**src/rtl/ysyx_22051013_pipe_ctrl_pkg.sv**
```systemverilog
// Shared types and defaults for the pipeline stall/flush scheduler.
// Optional performance counters are enabled with YSYX_22051013_PIPE_PERF_EN.
package ysyx_22051013_pipe_ctrl_pkg;

    localparam int REG_AW_DEF  = 5;
    localparam int MEM_TMO_DEF = 255;

    typedef enum logic [1:0] {
        M_IDLE = 2'd0,
        M_WAIT = 2'd1,
        M_ERR  = 2'd2
    } mem_state_e;

    typedef struct packed {
        logic pc_stall;
        logic ifid_stall;
        logic idex_stall;
        logic exls_stall;
        logic ifid_flush;
        logic idex_flush;
        logic exls_flush;
        logic lswb_flush;
    } pipe_ctrl_t;

endpackage

```
**src/rtl/ysyx_22051013_pipe_ctrl_if.sv**
```systemverilog
// Hazard inputs and stall/flush outputs between the pipeline stages and the scheduler.
// The master side is the datapath; the slave side is the scheduler.
interface ysyx_22051013_pipe_ctrl_if
    import ysyx_22051013_pipe_ctrl_pkg::*;
#(
    parameter int REG_AW = REG_AW_DEF
);
    logic [REG_AW-1:0] id_rs1_addr;
    logic [REG_AW-1:0] id_rs2_addr;
    logic              id_rs1_ren;
    logic              id_rs2_ren;
    logic [REG_AW-1:0] ex_rd_addr;
    logic              ex_rd_ena;
    logic              ex_is_load;
    logic              ex_mc_busy;
    logic              ex_redirect;
    logic              ls_mem_req;
    logic              ls_mem_ack;
    logic              if_fetch_busy;
    logic              pc_stall;
    logic              ifid_stall;
    logic              idex_stall;
    logic              exls_stall;
    logic              ifid_flush;
    logic              idex_flush;
    logic              exls_flush;
    logic              lswb_flush;
    logic              redirect_pend;
    logic              mem_tmo_err;

    modport master (
        output id_rs1_addr, id_rs2_addr, id_rs1_ren, id_rs2_ren,
        output ex_rd_addr, ex_rd_ena, ex_is_load, ex_mc_busy, ex_redirect,
        output ls_mem_req, ls_mem_ack, if_fetch_busy,
        input  pc_stall, ifid_stall, idex_stall, exls_stall,
        input  ifid_flush, idex_flush, exls_flush, lswb_flush,
        input  redirect_pend, mem_tmo_err
    );

    modport slave (
        input  id_rs1_addr, id_rs2_addr, id_rs1_ren, id_rs2_ren,
        input  ex_rd_addr, ex_rd_ena, ex_is_load, ex_mc_busy, ex_redirect,
        input  ls_mem_req, ls_mem_ack, if_fetch_busy,
        output pc_stall, ifid_stall, idex_stall, exls_stall,
        output ifid_flush, idex_flush, exls_flush, lswb_flush,
        output redirect_pend, mem_tmo_err
    );

endinterface

```
**src/rtl/ysyx_22051013_hazard_det.sv**
```systemverilog
// Load-use hazard detector: flags an ID source register that a load in EX will write.
// Purely combinational so a later forwarding unit can share it.
module ysyx_22051013_hazard_det
    import ysyx_22051013_pipe_ctrl_pkg::*;
#(
    parameter int REG_AW = REG_AW_DEF
) (
    input  logic [REG_AW-1:0] id_rs1_addr,
    input  logic [REG_AW-1:0] id_rs2_addr,
    input  logic              id_rs1_ren,
    input  logic              id_rs2_ren,
    input  logic [REG_AW-1:0] ex_rd_addr,
    input  logic              ex_rd_ena,
    input  logic              ex_is_load,
    output logic              lu_hit
);

    logic rs1_hit_s;
    logic rs2_hit_s;
    logic rd_live_s;

    // x0 is never a real destination, so a load to it cannot create a hazard
    always_comb begin
        rs1_hit_s = id_rs1_ren & (id_rs1_addr == ex_rd_addr);
        rs2_hit_s = id_rs2_ren & (id_rs2_addr == ex_rd_addr);
        rd_live_s = ex_is_load & ex_rd_ena & (ex_rd_addr != {REG_AW{1'b0}});
        lu_hit    = rd_live_s & (rs1_hit_s | rs2_hit_s);
    end

endmodule

```
**src/rtl/ysyx_22051013_pipe_ctrl.sv**
```systemverilog
// Central stall/flush scheduler for the 5-stage pipeline, with memory-wait FSM and redirect latch.
// Define YSYX_22051013_PIPE_PERF_EN to add the perf_* event counters.
module ysyx_22051013_pipe_ctrl
    import ysyx_22051013_pipe_ctrl_pkg::*;
#(
    parameter int REG_AW  = REG_AW_DEF,
    parameter int MEM_TMO = MEM_TMO_DEF,
    parameter int TMO_W   = 8
`ifdef YSYX_22051013_PIPE_PERF_EN
    ,
    parameter int PERF_W  = 32
`endif
) (
    input  logic                    clk,
    input  logic                    rst,
    ysyx_22051013_pipe_ctrl_if.slave bus
`ifdef YSYX_22051013_PIPE_PERF_EN
    ,
    output logic [PERF_W-1:0]       perf_mem_stall,
    output logic [PERF_W-1:0]       perf_lu_bubble,
    output logic [PERF_W-1:0]       perf_redirect
`endif
);

    localparam logic [TMO_W-1:0] TMO_LAST = TMO_W'(MEM_TMO - 1);

    mem_state_e       state_q;
    mem_state_e       state_d;
    logic [TMO_W-1:0] cnt_q;
    logic [TMO_W-1:0] cnt_d;
    logic             redirect_pend_q;
    logic             redirect_pend_d;

    logic             lu_hit_s;
    logic             mem_stall_s;
    logic             redir_now_s;
    logic             mem_case_s;
    logic             redir_case_s;
    logic             lu_case_s;
    pipe_ctrl_t       ctrl_s;

    ysyx_22051013_hazard_det #(
        .REG_AW (REG_AW)
    ) u_hazard_det (
        .id_rs1_addr (bus.id_rs1_addr),
        .id_rs2_addr (bus.id_rs2_addr),
        .id_rs1_ren  (bus.id_rs1_ren),
        .id_rs2_ren  (bus.id_rs2_ren),
        .ex_rd_addr  (bus.ex_rd_addr),
        .ex_rd_ena   (bus.ex_rd_ena),
        .ex_is_load  (bus.ex_is_load),
        .lu_hit      (lu_hit_s)
    );

    // FSM state, timeout counter and redirect latch registers
    always_ff @(posedge clk) begin
        if (rst) begin
            state_q         <= M_IDLE;
            cnt_q           <= {TMO_W{1'b0}};
            redirect_pend_q <= 1'b0;
        end else begin
            state_q         <= state_d;
            cnt_q           <= cnt_d;
            redirect_pend_q <= redirect_pend_d;
        end
    end

    // Memory-wait FSM next state; ack takes precedence over the timeout check
    always_comb begin
        state_d = state_q;
        cnt_d   = cnt_q;
        case (state_q)
            M_IDLE: begin
                if (bus.ls_mem_req & ~bus.ls_mem_ack) begin
                    state_d = M_WAIT;
                    cnt_d   = {TMO_W{1'b0}};
                end else begin
                    state_d = M_IDLE;
                end
            end
            M_WAIT: begin
                if (bus.ls_mem_ack) begin
                    state_d = M_IDLE;
                end else if (cnt_q == TMO_LAST) begin
                    state_d = M_ERR;
                end else begin
                    cnt_d = cnt_q + {{(TMO_W-1){1'b0}}, 1'b1};
                end
            end
            M_ERR: begin
                state_d = M_ERR;
            end
            default: begin
                state_d = M_IDLE;
                cnt_d   = {TMO_W{1'b0}};
            end
        endcase
    end

    // Priority resolution of stall/flush controls, first match wins
    always_comb begin
        mem_stall_s  = (bus.ls_mem_req & ~bus.ls_mem_ack) | (state_q == M_ERR);
        redir_now_s  = bus.ex_redirect | redirect_pend_q;
        ctrl_s       = '0;
        mem_case_s   = 1'b0;
        redir_case_s = 1'b0;
        lu_case_s    = 1'b0;
        if (rst) begin
            ctrl_s = '0;
        end else if (mem_stall_s) begin
            mem_case_s        = 1'b1;
            ctrl_s.pc_stall   = 1'b1;
            ctrl_s.ifid_stall = 1'b1;
            ctrl_s.idex_stall = 1'b1;
            ctrl_s.exls_stall = 1'b1;
            ctrl_s.lswb_flush = 1'b1;
        end else if (bus.ex_mc_busy) begin
            ctrl_s.pc_stall   = 1'b1;
            ctrl_s.ifid_stall = 1'b1;
            ctrl_s.idex_stall = 1'b1;
            ctrl_s.exls_flush = 1'b1;
        end else if (redir_now_s) begin
            // wrong-path instructions in IF/ID and ID/EX are dropped, so nothing is held
            redir_case_s      = 1'b1;
            ctrl_s.ifid_flush = 1'b1;
            ctrl_s.idex_flush = 1'b1;
        end else if (lu_hit_s) begin
            lu_case_s         = 1'b1;
            ctrl_s.pc_stall   = 1'b1;
            ctrl_s.ifid_stall = 1'b1;
            ctrl_s.idex_flush = 1'b1;
        end else if (bus.if_fetch_busy) begin
            ctrl_s.pc_stall   = 1'b1;
            ctrl_s.ifid_flush = 1'b1;
        end else begin
            ctrl_s = '0;
        end
    end

    // Redirects arriving while the pipe is held are remembered until they can be applied
    always_comb begin
        if (mem_stall_s | bus.ex_mc_busy) begin
            redirect_pend_d = redirect_pend_q | bus.ex_redirect;
        end else if (redir_now_s) begin
            redirect_pend_d = 1'b0;
        end else begin
            redirect_pend_d = redirect_pend_q;
        end
    end

    assign bus.pc_stall      = ctrl_s.pc_stall;
    assign bus.ifid_stall    = ctrl_s.ifid_stall;
    assign bus.idex_stall    = ctrl_s.idex_stall;
    assign bus.exls_stall    = ctrl_s.exls_stall;
    assign bus.ifid_flush    = ctrl_s.ifid_flush;
    assign bus.idex_flush    = ctrl_s.idex_flush;
    assign bus.exls_flush    = ctrl_s.exls_flush;
    assign bus.lswb_flush    = ctrl_s.lswb_flush;
    assign bus.redirect_pend = redirect_pend_q & ~rst;
    assign bus.mem_tmo_err   = (state_q == M_ERR) & ~rst;

`ifdef YSYX_22051013_PIPE_PERF_EN
    logic [PERF_W-1:0] perf_mem_q;
    logic [PERF_W-1:0] perf_mem_d;
    logic [PERF_W-1:0] perf_lu_q;
    logic [PERF_W-1:0] perf_lu_d;
    logic [PERF_W-1:0] perf_redir_q;
    logic [PERF_W-1:0] perf_redir_d;

    // Event counters wrap naturally on overflow
    always_ff @(posedge clk) begin
        if (rst) begin
            perf_mem_q   <= {PERF_W{1'b0}};
            perf_lu_q    <= {PERF_W{1'b0}};
            perf_redir_q <= {PERF_W{1'b0}};
        end else begin
            perf_mem_q   <= perf_mem_d;
            perf_lu_q    <= perf_lu_d;
            perf_redir_q <= perf_redir_d;
        end
    end

    // Counter increments
    always_comb begin
        perf_mem_d   = perf_mem_q   + {{(PERF_W-1){1'b0}}, mem_case_s};
        perf_lu_d    = perf_lu_q    + {{(PERF_W-1){1'b0}}, lu_case_s};
        perf_redir_d = perf_redir_q + {{(PERF_W-1){1'b0}}, redir_case_s};
    end

    assign perf_mem_stall = perf_mem_q;
    assign perf_lu_bubble = perf_lu_q;
    assign perf_redirect  = perf_redir_q;
`endif

endmodule

```
**src/flat_wrapper.sv**
```systemverilog
// flat-port wrapper written by rule: the top's interface ports become plain ports
module ysyx_22051013_pipe_ctrl_flat import ysyx_22051013_pipe_ctrl_pkg::*;
#(
    parameter int REG_AW  = REG_AW_DEF,
    parameter int MEM_TMO = MEM_TMO_DEF,
    parameter int TMO_W   = 8

)
  (clk, rst, bus_id_rs1_addr, bus_id_rs2_addr, bus_id_rs1_ren, bus_id_rs2_ren, bus_ex_rd_addr, bus_ex_rd_ena, bus_ex_is_load, bus_ex_mc_busy, bus_ex_redirect, bus_ls_mem_req, bus_ls_mem_ack, bus_if_fetch_busy, bus_pc_stall, bus_ifid_stall, bus_idex_stall, bus_exls_stall, bus_ifid_flush, bus_idex_flush, bus_exls_flush, bus_lswb_flush, bus_redirect_pend, bus_mem_tmo_err);
  ysyx_22051013_pipe_ctrl_if #(.REG_AW(REG_AW)) bus_i ();
  input  logic clk;
  input  logic rst;
  input wire logic [$bits(bus_i.id_rs1_addr)-1:0] bus_id_rs1_addr;
  input wire logic [$bits(bus_i.id_rs2_addr)-1:0] bus_id_rs2_addr;
  input wire logic [$bits(bus_i.id_rs1_ren)-1:0] bus_id_rs1_ren;
  input wire logic [$bits(bus_i.id_rs2_ren)-1:0] bus_id_rs2_ren;
  input wire logic [$bits(bus_i.ex_rd_addr)-1:0] bus_ex_rd_addr;
  input wire logic [$bits(bus_i.ex_rd_ena)-1:0] bus_ex_rd_ena;
  input wire logic [$bits(bus_i.ex_is_load)-1:0] bus_ex_is_load;
  input wire logic [$bits(bus_i.ex_mc_busy)-1:0] bus_ex_mc_busy;
  input wire logic [$bits(bus_i.ex_redirect)-1:0] bus_ex_redirect;
  input wire logic [$bits(bus_i.ls_mem_req)-1:0] bus_ls_mem_req;
  input wire logic [$bits(bus_i.ls_mem_ack)-1:0] bus_ls_mem_ack;
  input wire logic [$bits(bus_i.if_fetch_busy)-1:0] bus_if_fetch_busy;
  output wire logic [$bits(bus_i.pc_stall)-1:0] bus_pc_stall;
  output wire logic [$bits(bus_i.ifid_stall)-1:0] bus_ifid_stall;
  output wire logic [$bits(bus_i.idex_stall)-1:0] bus_idex_stall;
  output wire logic [$bits(bus_i.exls_stall)-1:0] bus_exls_stall;
  output wire logic [$bits(bus_i.ifid_flush)-1:0] bus_ifid_flush;
  output wire logic [$bits(bus_i.idex_flush)-1:0] bus_idex_flush;
  output wire logic [$bits(bus_i.exls_flush)-1:0] bus_exls_flush;
  output wire logic [$bits(bus_i.lswb_flush)-1:0] bus_lswb_flush;
  output wire logic [$bits(bus_i.redirect_pend)-1:0] bus_redirect_pend;
  output wire logic [$bits(bus_i.mem_tmo_err)-1:0] bus_mem_tmo_err;
  assign bus_i.id_rs1_addr = bus_id_rs1_addr;
  assign bus_i.id_rs2_addr = bus_id_rs2_addr;
  assign bus_i.id_rs1_ren = bus_id_rs1_ren;
  assign bus_i.id_rs2_ren = bus_id_rs2_ren;
  assign bus_i.ex_rd_addr = bus_ex_rd_addr;
  assign bus_i.ex_rd_ena = bus_ex_rd_ena;
  assign bus_i.ex_is_load = bus_ex_is_load;
  assign bus_i.ex_mc_busy = bus_ex_mc_busy;
  assign bus_i.ex_redirect = bus_ex_redirect;
  assign bus_i.ls_mem_req = bus_ls_mem_req;
  assign bus_i.ls_mem_ack = bus_ls_mem_ack;
  assign bus_i.if_fetch_busy = bus_if_fetch_busy;
  assign bus_pc_stall = bus_i.pc_stall;
  assign bus_ifid_stall = bus_i.ifid_stall;
  assign bus_idex_stall = bus_i.idex_stall;
  assign bus_exls_stall = bus_i.exls_stall;
  assign bus_ifid_flush = bus_i.ifid_flush;
  assign bus_idex_flush = bus_i.idex_flush;
  assign bus_exls_flush = bus_i.exls_flush;
  assign bus_lswb_flush = bus_i.lswb_flush;
  assign bus_redirect_pend = bus_i.redirect_pend;
  assign bus_mem_tmo_err = bus_i.mem_tmo_err;
  ysyx_22051013_pipe_ctrl #(.REG_AW(REG_AW), .MEM_TMO(MEM_TMO), .TMO_W(TMO_W)) u_core (.clk(clk), .rst(rst), .bus(bus_i));
endmodule
```
**config.mk**
```make
export PLATFORM = ihp-sg13g2
export DESIGN_NAME = ysyx_22051013_pipe_ctrl_flat
export DESIGN_NICKNAME = d
export VERILOG_FILES = /design/src/rtl/ysyx_22051013_pipe_ctrl_pkg.sv /design/src/rtl/ysyx_22051013_pipe_ctrl_if.sv /design/src/rtl/ysyx_22051013_hazard_det.sv /design/src/rtl/ysyx_22051013_pipe_ctrl.sv /design/src/flat_wrapper.sv
export SDC_FILE = /design/constraint.sdc
export NUM_CORES = 1
export LEC_CHECK = 0
export ABC_AREA = 1
export BUFFER_PORTS_ARGS = -buffer_cell sg13g2_buf_1
export CAP_MARGIN = 5
export CORE_MARGIN = 20
export CORE_UTILIZATION = 40
export CTS_CLUSTER_SIZE = 6
export DETAILED_ROUTE_END_ITERATION = 8
export PLACE_DENSITY_LB_ADDON = 0.12
export SYNTH_ARGS = -nofsm -noshare
export SYNTH_HDL_FRONTEND = slang
export SYNTH_SLANG_ARGS = --single-unit
```
**constraint.sdc**
```tcl
create_clock -name clk -period 1.4 [get_ports clk]
set_input_delay 0 -clock clk [delete_from_list [all_inputs] [get_ports clk]]
set_output_delay 0 -clock clk [all_outputs]
set_load 0.1 [all_outputs]
```
==> tab_implementation.tex, run 1 <==
\begin{tabular}{lr}
\hline
Metric & Value \\
\hline
\multicolumn{2}{l}{\textbf{Status}} \\
\quad Outcome & finished, final reports clean \\
\multicolumn{2}{l}{\textbf{Clocking}} \\
\quad Root buffer selected by CTS & buf\_2 \\
\quad Maximum level of the CTS H-tree & 1 \\
\quad Number of buffers inserted for hold repair after clock tree synthesis & 0 \\
\quad Clock Sink Count & 11 \\
\quad Clock insertion delay at the later pin of the skew report & 0.17 ns \\
\quad Number of buffers inserted to repair setup after CTS & 0 \\
\quad CTS clk-pin slew, worst paths & 0.07 ns \\
\quad Number of buffers created by CTS & 3 \\
\quad Bufs on Longest Clock Path & 2 \\
\quad TritonCTS clock tree & built \\
\multicolumn{2}{l}{\textbf{Place}} \\
\quad Cell area after placement & 2009 um2 \\
\quad Number of buffers inserted by port buffering & 35 \\
\quad Detail Placement HPWL & 2917 um \\
\quad GP Congestion & 0.5649 \\
\multicolumn{2}{l}{\textbf{Cells and area}} \\
\quad Leading cell type in the layout, fill and taps excluded & buf\_1 \\
\quad Final standard cell area without fillers & 2045 um2 \\
\quad Commonest cells after routing, fill and taps aside & 34 x buf\_1, 24 x nand2\_1, 15 x nor2\_1 \\
\quad Share of cells above drive strength 1 & 17.46\% \\
\quad Fin util & 52.57\% \\
\quad Final net count & 216 \\
\quad Area growth from synthesis to layout & 22.37\% \\
\quad N\_diodes & 0 \\
\multicolumn{2}{l}{\textbf{GRT}} \\
\quad GRT Residual Overflow & 0 \\
\quad Largest net degree at the start of global routing & 9 \\
\quad Vias in the first global route & 971 \\
\quad Wire length of the first global-routing pass & 5688 um \\
\quad Antenna violations before repair & 0 \\
\quad Gr usage total & 4.774\% \\
\multicolumn{2}{l}{\textbf{Min path}} \\
\quad Worst hold-check path type & input pin to flip-flop \\
\quad Hold path start & bus\_ls\_mem\_ack \\
\multicolumn{2}{l}{\textbf{Timing}} \\
\quad Final cycle utilization of the critical path & 88.17\% \\
\quad RSZ-0062 raised after global routing & false \\
\quad Least-Margin Pin Slew & 0.4316 ns \\
\quad Hold Violations, Final & 0 \\
\quad Highest achievable clock rate & 810.1 MHz \\
\quad Smallest hold slack & 0.07660 ns \\
\quad Setup-failing EPs final & 0 \\
\quad Pins over their fanout limit & 0 \\
\quad Remaining max-slew budget at the tightest pin & 82.79\% \\
\quad Min Clock Period, post-route & 1.234 ns \\
\quad Max-slew violation total from the final report & 0 \\
\quad Layout Skew & 0.0002560 ns \\
\multicolumn{2}{l}{\textbf{Yosys}} \\
\quad Cell type with the largest total area after synthesis & dfrbpq\_1 \\
\quad Post-synth top flop & dfrbpq\_1 \\
\quad Library cells used by synthesis & 23 \\
\quad Post-synth top area share & 32.25\% \\
\quad Largest cells by area after synthesis & dfrbpq\_1 32\%, nand2\_1 10\%, nand2\_2 8.5\% \\
\quad Gate Count Post-Synth & 140 \\
\quad Number of warning messages in the yosys log & 1 \\
\quad Portion of the post-synthesis area used by sequential elements & 32.25\% \\
\quad Register bit count reported by yosys & 11 \\
\quad Area of the mapped netlist & 1671 um2 \\
\quad Post-Synthesis Mean Instance Area & 11.94 um2 \\
\multicolumn{2}{l}{\textbf{Floorplan}} \\
\quad Area of the die & 10,950 um2 \\
\quad Well Taps & 0 \\
\quad Core area & 3890 um2 \\
\quad Number of rows in the core area & 16 \\
\quad I/O pin total & 36 \\
\quad Die outline width & 104.6 um \\
\quad Vertical die dimension & 104.6 um \\
\quad Effective utilization at floorplan & 42.96\% \\
\multicolumn{2}{l}{\textbf{Setup path}} \\
\quad Beginning of the critical path & u\_core.state\_q[0] \\
\quad Crit Reg-Reg Startpoint & u\_core.cnt\_q[0] \\
\quad Worst Path Required & 1.40 ns \\
\quad Type of destination of the critical path & primary output \\
\quad Highest fanout seen on the critical path & 4 \\
\quad Category of the worst setup path launch point & flip-flop \\
\quad Data arrival time at the worst-slack endpoint & 1.23 ns \\
\quad Critical path start-end classification & flip-flop to primary output \\
\multicolumn{2}{l}{\textbf{Pwr}} \\
\quad Final Total Pwr & 0.0007037 W \\
\quad Worst supply voltage drop on vdd & 3585 uV \\
\quad Power density over cell area & 344.1 nW/um2 \\
\quad Standby leakage power & 116.4 nW \\
\multicolumn{2}{l}{\textbf{Detailed routing}} \\
\quad Metal3 WL post-DR & 1576 um \\
\quad TritonRoute pass-1 iters & 4 \\
\quad Overall routed net length & 3458 um \\
\quad Antenna viol nets, final & 0 \\
\quad WL Metal2 & 1826 um \\
\quad Metal4 wirelength from detailed routing & 56 um \\
\quad Routed vias & 947 \\
\quad Number of DRC violations after detailed-routing iteration 0 & 66 \\
\quad Routed len/inst & 18.30 um \\
\quad Post-detailed-route DRC marker count & 0 \\
\quad Via density per instance & 5.011 \\
\multicolumn{2}{l}{\textbf{Flow run}} \\
\quad Max Cap Violations & 0 \\
\hline
\end{tabular}
==> timing repair <==
action | in CTS | in global routing
endpoints found under the setup margin | 0 | 2
endpoints found under the hold margin | 0 | 0
gates resized for setup | 0 | 2
==> per-layer routing <==
| metal | share of wire, % | vias up | global-route usage, % |
|---|---|---|---|
| Metal1 | - | 542 | - |
| Metal2 | 53 | 397 | 12.32 |
| Metal3 | 46 | 8 | 7.435 |
| Metal5 | 0 | - | 0 |
| Metal4 | 1.6 | 0 | 0 |
==> registers in the layout, indices dropped and copies added (netlist names) <==
register / count
u_core.state_q: 2
u_core.redirect_pend_q: 1
u_core.cnt_q: 8
==> power breakdown <==
part           internal (W)  switching [W]
Sequential         0.000427     0.00000342
Clock             0.0000452      0.0000717
Combinational     0.0000435       0.000112
==> per-stage QoR <==
step | cells | TNS (ns) | setup slack [ns]
floorplan | 150 | -0.06071 | -0.06071
detailed placement | 185 | 0 | 0.2546
finish | 189 | 0 | 0.1656
CTS | 189 | 0 | 0.03608
global placement | 185 | 0 | 0.3108
global route | 189 | 0 | 0.02710
==> synthesized netlist by cell type, types with 3 or more instances <==
library cell / count
buf_1: 3
nor2b_1: 4
xor2_1: 7
inv_1: 12
nand2_2: 13
nor2_2: 4
inv_2: 4
nand2_1: 24
nor3_1: 5
nor2_1: 17
nand3_1: 10
dfrbpq_1: 11
a21oi_1: 14
o21ai_1: 3
==> layout make-up <==
| cell class | count | area, um2 |
|---|---|---|
| Tie cell | 11 | 79.83 |
| Clock buffer | 3 | 27.22 |
| Sequential cell | 11 | 538.9 |
| Timing Repair Buffer | 38 | 283.0 |
| Multi-Input combinational cell | 109 | 1016 |
| Clock inverter | 1 | 5.443 |
| Inverter | 16 | 94.35 |
| Fill cell | 253 | 1845 |
==> cell families after synthesis <==
kind of cell / after synthesis / synth area share [%]
other cells: 1 / 0.4343
compound gates: 18 / 10.10
simple gates: 84 / 44.19
buf+inv: 19 / 6.949
flops: 11 / 32.25
xor+xnor: 7 / 6.080
==> worst max-delay path, stage by stage, from the launching register on <==
cell      delay, ns
dfrbpq_1       0.24
nor2_1         0.07
a21oi_1        0.14
nor2b_1        0.17
nor2_2         0.06
inv_1          0.06
nand3_1        0.10
buf_2          0.22
==> worst paths after layout <==
check / end / depth (start not counted) / slack (ns)
max: bus_pc_stall / 7 / 0.17
min: u_core.state_q[1] / 4 / 0.08
max reg2reg: u_core.cnt_q[5] / 11 / 0.33
min reg2reg: u_core.cnt_q[7] / 2 / 0.31
Note: power is estimated with default switching activity, not from simulation.
==> inputs of run 2 (changes only) <==
--- a/config.mk
+++ b/config.mk
@@ -8,8 +8,11 @@
 export ABC_AREA = 1
 export BUFFER_PORTS_ARGS = -buffer_cell sg13g2_buf_1
 export CAP_MARGIN = 5
+export CELL_PAD_IN_SITES_DETAIL_PLACEMENT = 1
+export CELL_PAD_IN_SITES_GLOBAL_PLACEMENT = 2
+export CORE_ASPECT_RATIO = 1.4
 export CORE_MARGIN = 20
-export CORE_UTILIZATION = 40
+export CORE_UTILIZATION = 31
 export CTS_CLUSTER_SIZE = 6
 export DETAILED_ROUTE_END_ITERATION = 8
 export PLACE_DENSITY_LB_ADDON = 0.12
==> constraint.sdc (replaced) <==
create_clock -name clk -period 1.4 [get_ports clk]
set_input_delay 0.28 -clock clk [delete_from_list [all_inputs] [get_ports clk]]
set_output_delay 0.28 -clock clk [all_outputs]
set_load 0.1 [all_outputs]
==> run 2 against run 1 <==
Compared with the run above:
- clock skew is 0.0028 ns higher
- clock power increased by 35%
- critical path type is now input pin to primary output
- largest power group unchanged
- sequential cell count unchanged
- sequential power rose by 0.9%
- critical endpoint is now bus_ifid_flush
- sequential share of layout area fell by 2.4 points
- utilization fell by 8.2 points
- count of clock-buffer cells in the layout is the same
- routed wire length rose by 22%
- combinational power up 22%
- die area is 18% higher
- worst hold slack gained 0.24 ns
- global-route usage is 0.17 points lower
==> tab_implementation.tex, run 2 (synthesized netlist as in run 1, its figures left out) <==
\begin{tabular}{lr}
\hline
Metric & Value \\
\hline
\multicolumn{2}{l}{\textbf{Status}} \\
\quad Outcome & finished, final reports clean \\
\multicolumn{2}{l}{\textbf{Clocking}} \\
\quad Number of buffers created by CTS & 3 \\
\quad Bufs on Longest Clock Path & 2 \\
\quad Clock Sink Count & 11 \\
\quad Maximum level of the CTS H-tree & 1 \\
\quad Clock insertion delay at the later pin of the skew report & 0.17 ns \\
\quad TritonCTS clock tree & built \\
\quad Root buffer selected by CTS & buf\_4 \\
\quad CTS clk-pin slew, worst paths & 0.04 ns \\
\multicolumn{2}{l}{\textbf{Place}} \\
\quad Detail Placement HPWL & 3546 um \\
\quad Number of buffers inserted by port buffering & 35 \\
\quad GP Congestion & 0.5267 \\
\multicolumn{2}{l}{\textbf{Cells and area}} \\
\quad Number of fill cells & 403 \\
\quad Area growth from synthesis to layout & 35.50\% \\
\quad Flip-flop count of the largest register after layout & 8 \\
\quad Final net count & 220 \\
\quad Biggest regs & u\_core.cnt\_q: 8 flops, u\_core.state\_q: 2 flops, u\_core.redirect\_pend\_q: 1 flops \\
\quad N\_diodes & 0 \\
\quad Top register by number of flip-flops & u\_core.cnt\_q \\
\quad Fin util & 44.32\% \\
\quad Share of cells above drive strength 1 & 26.94\% \\
\quad Leading cell type in the layout, fill and taps excluded & buf\_1 \\
\quad Commonest cells after routing, fill and taps aside & 29 x buf\_1, 21 x nand2\_1, 16 x nand2\_2 \\
\multicolumn{2}{l}{\textbf{Setup path}} \\
\quad Data arrival time at the worst-slack endpoint & 1.05 ns \\
\quad Biggest cell delay along the critical path & 0.20 ns \\
\quad Worst R2R End & u\_core.cnt\_q[7] \\
\quad Standard cell with the maximum stage delay on the critical path & nor4\_1 \\
\quad Worst Path Required & 1.12 ns \\
\quad Highest fanout seen on the critical path & 4 \\
\quad Worst path cell trace & buf\_1 > nor4\_1 > a21oi\_1 > nand2\_2 > nand2\_1 > a21oi\_2 > buf\_8 \\
\quad Logic depth of the worst register-to-register path & 12 \\
\quad Register-to-register setup slack & 0.26 ns \\
\quad Type of destination of the critical path & primary output \\
\quad Crit Reg-Reg Startpoint & u\_core.cnt\_q[0] \\
\quad Critical path start-end classification & input pin to primary output \\
\quad Category of the worst setup path launch point & input pin \\
\multicolumn{2}{l}{\textbf{Pwr}} \\
\quad Standby leakage power & 166.8 nW \\
\quad Power density over cell area & 346.3 nW/um2 \\
\quad Worst supply voltage drop on vdd & 4638 uV \\
\multicolumn{2}{l}{\textbf{GRT}} \\
\quad GRT Residual Overflow & 0 \\
\quad Largest net degree at the start of global routing & 9 \\
\quad Gr usage total & 4.603\% \\
\quad Vias in the first global route & 1,055 \\
\quad Wire length of the first global-routing pass & 6530 um \\
\quad Antenna violations before repair & 0 \\
\multicolumn{2}{l}{\textbf{Timing}} \\
\quad Pins over their fanout limit & 0 \\
\quad Least-Margin Pin Slew & 0.2145 ns \\
\quad Layout Skew & 0.003105 ns \\
\quad Hold Violations, Final & 0 \\
\quad Min Clock Period, post-route & 1.331 ns \\
\quad Setup-failing EPs final & 0 \\
\quad Final cycle utilization of the critical path & 95.04\% \\
\quad Remaining max-slew budget at the tightest pin & 91.45\% \\
\quad Highest achievable clock rate & 751.6 MHz \\
\quad Max-slew violation total from the final report & 0 \\
\quad Setup TNS after final layout & 0 ns \\
\multicolumn{2}{l}{\textbf{Floorplan}} \\
\quad I/O pin total & 36 \\
\quad Number of rows in the core area & 22 \\
\quad Effective utilization at floorplan & 32.71\% \\
\quad Vertical die dimension & 126.9 um \\
\quad Well Taps & 0 \\
\quad Core area & 5109 um2 \\
\quad Area of the die & 12,950 um2 \\
\quad Die outline width & 102.1 um \\
\multicolumn{2}{l}{\textbf{Min path}} \\
\quad Cell depth of the worst hold path & 2 \\
\quad Hold path start & u\_core.cnt\_q[7] \\
\quad Worst hold-check path type & flip-flop to flip-flop \\
\quad Endpoint of the worst hold-timing path & u\_core.cnt\_q[7] \\
\multicolumn{2}{l}{\textbf{Detailed routing}} \\
\quad Routed len/inst & 21.91 um \\
\quad Number of DRC violations after detailed-routing iteration 0 & 68 \\
\quad Antenna viol nets, final & 0 \\
\quad Routed vias & 974 \\
\quad Post-detailed-route DRC marker count & 0 \\
\quad Via density per instance & 5.047 \\
\quad Overall routed net length & 4229 um \\
\quad TritonRoute pass-1 iters & 4 \\
\multicolumn{2}{l}{\textbf{Flow run}} \\
\quad Max Cap Violations & 0 \\
\hline
\end{tabular}
## run 2: cell count changes in the layout (fill, tap and decap cells not counted), sizes merged
cell  delta
buf      +4
## run 2: layout make-up
| cell class | count | area (um2) | share of cell area, % |
|---|---|---|---|
| flip-flops and latches | 11 | 542.5 | 23.96 |
| repair buffers | 42 | 422.8 | 18.67 |
| clock inverters | 1 | 5.443 | 0.2404 |
| clock buffers | 3 | 43.55 | 1.923 |
| multi-input cells | 109 | 1047 | 46.23 |
| tie cells | 11 | 79.83 | 3.526 |
| inverters | 16 | 123.4 | 5.449 |
## run 2: worst max-delay path by stage
stage / from / endpoint / slack, ns / cells past startpoint
after floorplan: bus_ls_mem_ack / bus_pc_stall / -0.26 / 6
after global placement: bus_ex_rd_addr[4] / bus_ifid_flush / 0.06 / 7
after detailed placement: bus_ls_mem_ack / bus_idex_flush / 0.03 / 7
after CTS: bus_ls_mem_ack / bus_idex_flush / 0.02 / 7
after global routing: u_core.state_q[1] / bus_pc_stall / -0.01 / 8
final: bus_ex_rd_addr[1] / bus_ifid_flush / 0.07 / 7
## run 2: where the power goes
| group | internal (W) | switching [W] | total [W] |
|---|---|---|---|
| Combinational | 0.0000658 | 0.000125 | 0.000191 |
| Clock | 0.0000812 | 0.0000769 | 0.000158 |
| Sequential | 0.000431 | 0.00000337 | 0.000435 |
| Total | 0.000578 | 0.000206 | 0.000784 |
## run 2: routing by layer
layer	GRT usage, %	vias up	routed length [um]
Metal1	-	546	-
Metal2	13.42	419	2702
Metal3	6.094	9	1478
Metal4	0	0	48
Metal5	0	-	0
## run 2: repair_timing
item                                    CTS  global route
hold endpoints to repair                  0             0
resized for setup                         0             8
setup buffers                             0             2
endpoints found under the setup margin    0             4
hold buffers                              0             0
## run 2: through the flow
| stage | cells | hold WS [ns] | instance area (um2) | worst slack [ns] | total power (W) |
|---|---|---|---|---|---|
| after floorplan | 150 | 0.2839 | 1802 | -0.2625 | 0.0005568 |
| after global placement | 187 | 0.2969 | 2181 | 0.05587 | 0.0006245 |
| after detailed placement | 187 | 0.3087 | 2181 | 0.02857 | 0.0006274 |
| after CTS | 191 | 0.3209 | 2230 | 0.01824 | 0.0007864 |
| after global routing | 193 | 0.3405 | 2264 | -0.01411 | 0.0008173 |
| final | 193 | 0.3130 | 2264 | 0.06945 | 0.0007842 |
## run 2: worst max-delay path, delay by kind of cell
| kind | cells | cell delay [ns] |
|---|---|---|
| AOI/OAI and AO/OA | 2 | 0.22 |
| buffers and inverters | 2 | 0.21 |
| and+or+nand+nor | 3 | 0.34 |
==> inputs of run 3 (changes only) <==
--- a/config.mk
+++ b/config.mk
@@ -6,6 +6,7 @@
 export NUM_CORES = 1
 export LEC_CHECK = 0
 export ABC_AREA = 1
+export ABC_CLOCK_PERIOD_IN_PS = 1600
 export BUFFER_PORTS_ARGS = -buffer_cell sg13g2_buf_1
 export CAP_MARGIN = 5
 export CELL_PAD_IN_SITES_DETAIL_PLACEMENT = 1
==> constraint.sdc (replaced) <==
create_clock -name clk -period 1.6 [get_ports clk]
set_input_delay 0.32 -clock clk [delete_from_list [all_inputs] [get_ports clk]]
set_output_delay 0.32 -clock clk [all_outputs]
set_load 0.1 [all_outputs]
==> run 3 against run 2 <==
Compared with the run above:
- cell count down 2.1%
- setup slack better by 0.079 ns
- register-to-register slack better by 0.23 ns
- routed wire length down 6.0%
==> tab_implementation.tex, run 3 (synthesized netlist as in run 1, its figures left out) <==
\begin{tabular}{lr}
\hline
Metric & Value \\
\hline
\multicolumn{2}{l}{\textbf{GRT}} \\
\quad Largest net degree at the start of global routing & 9 \\
\quad Vias in the first global route & 1,009 \\
\quad Gr usage total & 4.473\% \\
\quad GRT Residual Overflow & 0 \\
\quad Wire length of the first global-routing pass & 6235 um \\
\quad Antenna violations before repair & 0 \\
\multicolumn{2}{l}{\textbf{Floorplan}} \\
\quad Core area & 5109 um2 \\
\quad Number of rows in the core area & 22 \\
\quad Effective utilization at floorplan & 32.71\% \\
\quad I/O pin total & 36 \\
\quad Vertical die dimension & 126.9 um \\
\quad Die outline width & 102.1 um \\
\quad Area of the die & 12,950 um2 \\
\quad Well Taps & 0 \\
\multicolumn{2}{l}{\textbf{Timing}} \\
\quad Min Clock Period, post-route & 1.451 ns \\
\quad Post-layout worst setup margin & 0.1485 ns \\
\quad Hold Violations, Final & 0 \\
\quad Max-slew violation total from the final report & 0 \\
\quad Remaining max-slew budget at the tightest pin & 90.20\% \\
\quad Least-Margin Pin Slew & 0.2457 ns \\
\quad Smallest hold slack & 0.3117 ns \\
\quad RSZ-0062 raised after global routing & false \\
\quad Final cycle utilization of the critical path & 90.72\% \\
\quad Setup TNS after final layout & 0 ns \\
\quad Highest achievable clock rate & 689.0 MHz \\
\quad Setup-failing EPs final & 0 \\
\quad Layout Skew & 0.002544 ns \\
\quad Pins over their fanout limit & 0 \\
\multicolumn{2}{l}{\textbf{Cells and area}} \\
\quad Fin util & 42.61\% \\
\quad Final net count & 216 \\
\quad Flip-flop count of the largest register after layout & 8 \\
\quad Top register by number of flip-flops & u\_core.cnt\_q \\
\quad Leading cell type in the layout, fill and taps excluded & buf\_1 \\
\quad Biggest regs & u\_core.cnt\_q: 8 flops, u\_core.state\_q: 2 flops, u\_core.redirect\_pend\_q: 1 flops \\
\quad Area occupied by registers & 538.9 um2 \\
\quad Share of cells above drive strength 1 & 22.22\% \\
\quad Final cell count without fillers & 189 \\
\quad Area growth from synthesis to layout & 30.29\% \\
\quad Number of fill cells & 414 \\
\quad Area of combinational cells with multiple inputs & 1032 um2 \\
\quad N\_diodes & 0 \\
\quad Commonest cells after routing, fill and taps aside & 28 x buf\_1, 24 x nand2\_1, 15 x nor2\_1 \\
\multicolumn{2}{l}{\textbf{Detailed routing}} \\
\quad Metal3 WL post-DR & 1667 um \\
\quad WL Metal2 & 2275 um \\
\quad Routed vias & 935 \\
\quad Post-detailed-route DRC marker count & 0 \\
\quad Via density per instance & 4.947 \\
\quad TritonRoute pass-1 iters & 4 \\
\quad Routed len/inst & 21.03 um \\
\quad Number of DRC violations after detailed-routing iteration 0 & 27 \\
\quad Overall routed net length & 3974 um \\
\quad Antenna viol nets, final & 0 \\
\quad Metal4 wirelength from detailed routing & 31 um \\
\multicolumn{2}{l}{\textbf{Setup path}} \\
\quad CP top delay family & simple AND/OR/NAND/NOR gates \\
\quad Highest fanout seen on the critical path & 4 \\
\quad Standard cell with the maximum stage delay on the critical path & dfrbpq\_1 \\
\quad Worst path cell trace & inv\_2 > nor2\_1 > a21oi\_2 > nor2b\_1 > nor2\_2 > inv\_1 > nand3\_1 > buf\_8 \\
\quad Data arrival time at the worst-slack endpoint & 1.13 ns \\
\quad Category of the worst setup path launch point & flip-flop \\
\quad Biggest cell delay along the critical path & 0.20 ns \\
\quad Worst Path Required & 1.28 ns \\
\quad Count of buffering cells on the critical path with inverters included & 3 \\
\quad Critical path start-end classification & flip-flop to primary output \\
\quad Beginning of the critical path & u\_core.state\_q[1] \\
\quad Crit Reg-Reg Startpoint & u\_core.cnt\_q[0] \\
\quad Type of destination of the critical path & primary output \\
\multicolumn{2}{l}{\textbf{Flow run}} \\
\quad Max Cap Violations & 0 \\
\multicolumn{2}{l}{\textbf{Clocking}} \\
\quad Clock insertion delay at the later pin of the skew report & 0.17 ns \\
\quad Number of buffers inserted for hold repair after clock tree synthesis & 0 \\
\quad Root buffer selected by CTS & buf\_4 \\
\quad CTS clk-pin slew, worst paths & 0.04 ns \\
\quad Number of buffers created by CTS & 3 \\
\quad Bufs on Longest Clock Path & 2 \\
\quad Maximum level of the CTS H-tree & 1 \\
\quad TritonCTS clock tree & built \\
\quad Clock Sink Count & 11 \\
\multicolumn{2}{l}{\textbf{Min path}} \\
\quad Hold path start & u\_core.cnt\_q[7] \\
\quad Worst hold-check path type & flip-flop to flip-flop \\
\multicolumn{2}{l}{\textbf{Place}} \\
\quad Post-Place Cells & 185 \\
\quad Detail Placement HPWL & 3457 um \\
\quad Number of buffers inserted by port buffering & 35 \\
\quad GP Congestion & 0.5397 \\
\quad Setup Slack @ Placement & 0.1336 ns \\
\multicolumn{2}{l}{\textbf{Pwr}} \\
\quad Switching power & 0.0001739 W \\
\quad Sw Share & 25.78\% \\
\quad Internal power consumption & 0.0005006 W \\
\quad Combinational share of power & 23.3\% \\
\quad Worst supply voltage drop on vdd & 2148 uV \\
\quad Standby leakage power & 170.4 nW \\
\quad Power density over cell area & 309.9 nW/um2 \\
\quad Clock power share & 20.4\% \\
\quad Sequential cell fraction of total power & 56.3\% \\
\multicolumn{2}{l}{\textbf{Status}} \\
\quad Outcome & finished, final reports clean \\
\hline
\end{tabular}
==> run 3: changes by cell type in the layout (fill, tap and decap cells not counted), sizes merged <==
cell	delta
buf	-4
==> run 3: power by group through the flow <==
stage	Sequential, W	Clock, W	Combinational [W]
floorplan	0.000384	0	0.000100
global placement	0.000385	0	0.000156
detailed placement	0.000385	0	0.000158
CTS	0.000380	0.000144	0.000159
global route	0.000380	0.000151	0.000170
finish	0.000380	0.000138	0.000157
==> run 3: path summary, 6_finish.rpt <==
check | to | cells after the start | slack [ns]
hold / removal | u_core.cnt_q[7] | 2 | 0.31
hold reg to reg | u_core.cnt_q[7] | 2 | 0.31
setup reg to reg | u_core.cnt_q[2] | 11 | 0.49
setup / recovery | bus_pc_stall | 8 | 0.15
==> run 3: through the flow <==
step | cell area (um2) | power, W
after floorplan | 1762 | 0.0004845
after global placement | 2123 | 0.0005412
after detailed placement | 2123 | 0.0005430
after CTS | 2172 | 0.0006821
after global routing | 2177 | 0.0007006
final | 2177 | 0.0006747
==> run 3: worst register-to-register path: cells and delay by family, from the launching register on <==
family	cells	stage delay, ns
and+or+nand+nor	8	0.47
buffers and inverters	2	0.20
AOI/OAI and AO/OA	1	0.07
DFF	1	0.24
==> run 3: area by class of cell <==
| class | instances | share of cell area [%] |
|---|---|---|
| clock buffer | 3 | 2.000 |
| inverter | 16 | 4.333 |
| timing repair buffer | 38 | 17.58 |
| clock inverter | 1 | 0.2500 |
| sequential | 11 | 24.75 |
| tie | 11 | 3.667 |
| multi-input combinational | 109 | 47.42 |
==> run 3: repair_timing <==
item / in CTS / in global routing
resized for setup: 0 / 1
setup buffers: 0 / 0
endpoints found under the setup margin: 0 / 1
==> run 3: per-layer routing <==
metal,global-route usage (%),vias up,share of wire [%]
Metal4,0,0,0.78
Metal1,-,540,-
Metal2,12.22,391,57
Metal5,0,-,0
Metal3,6.510,4,42
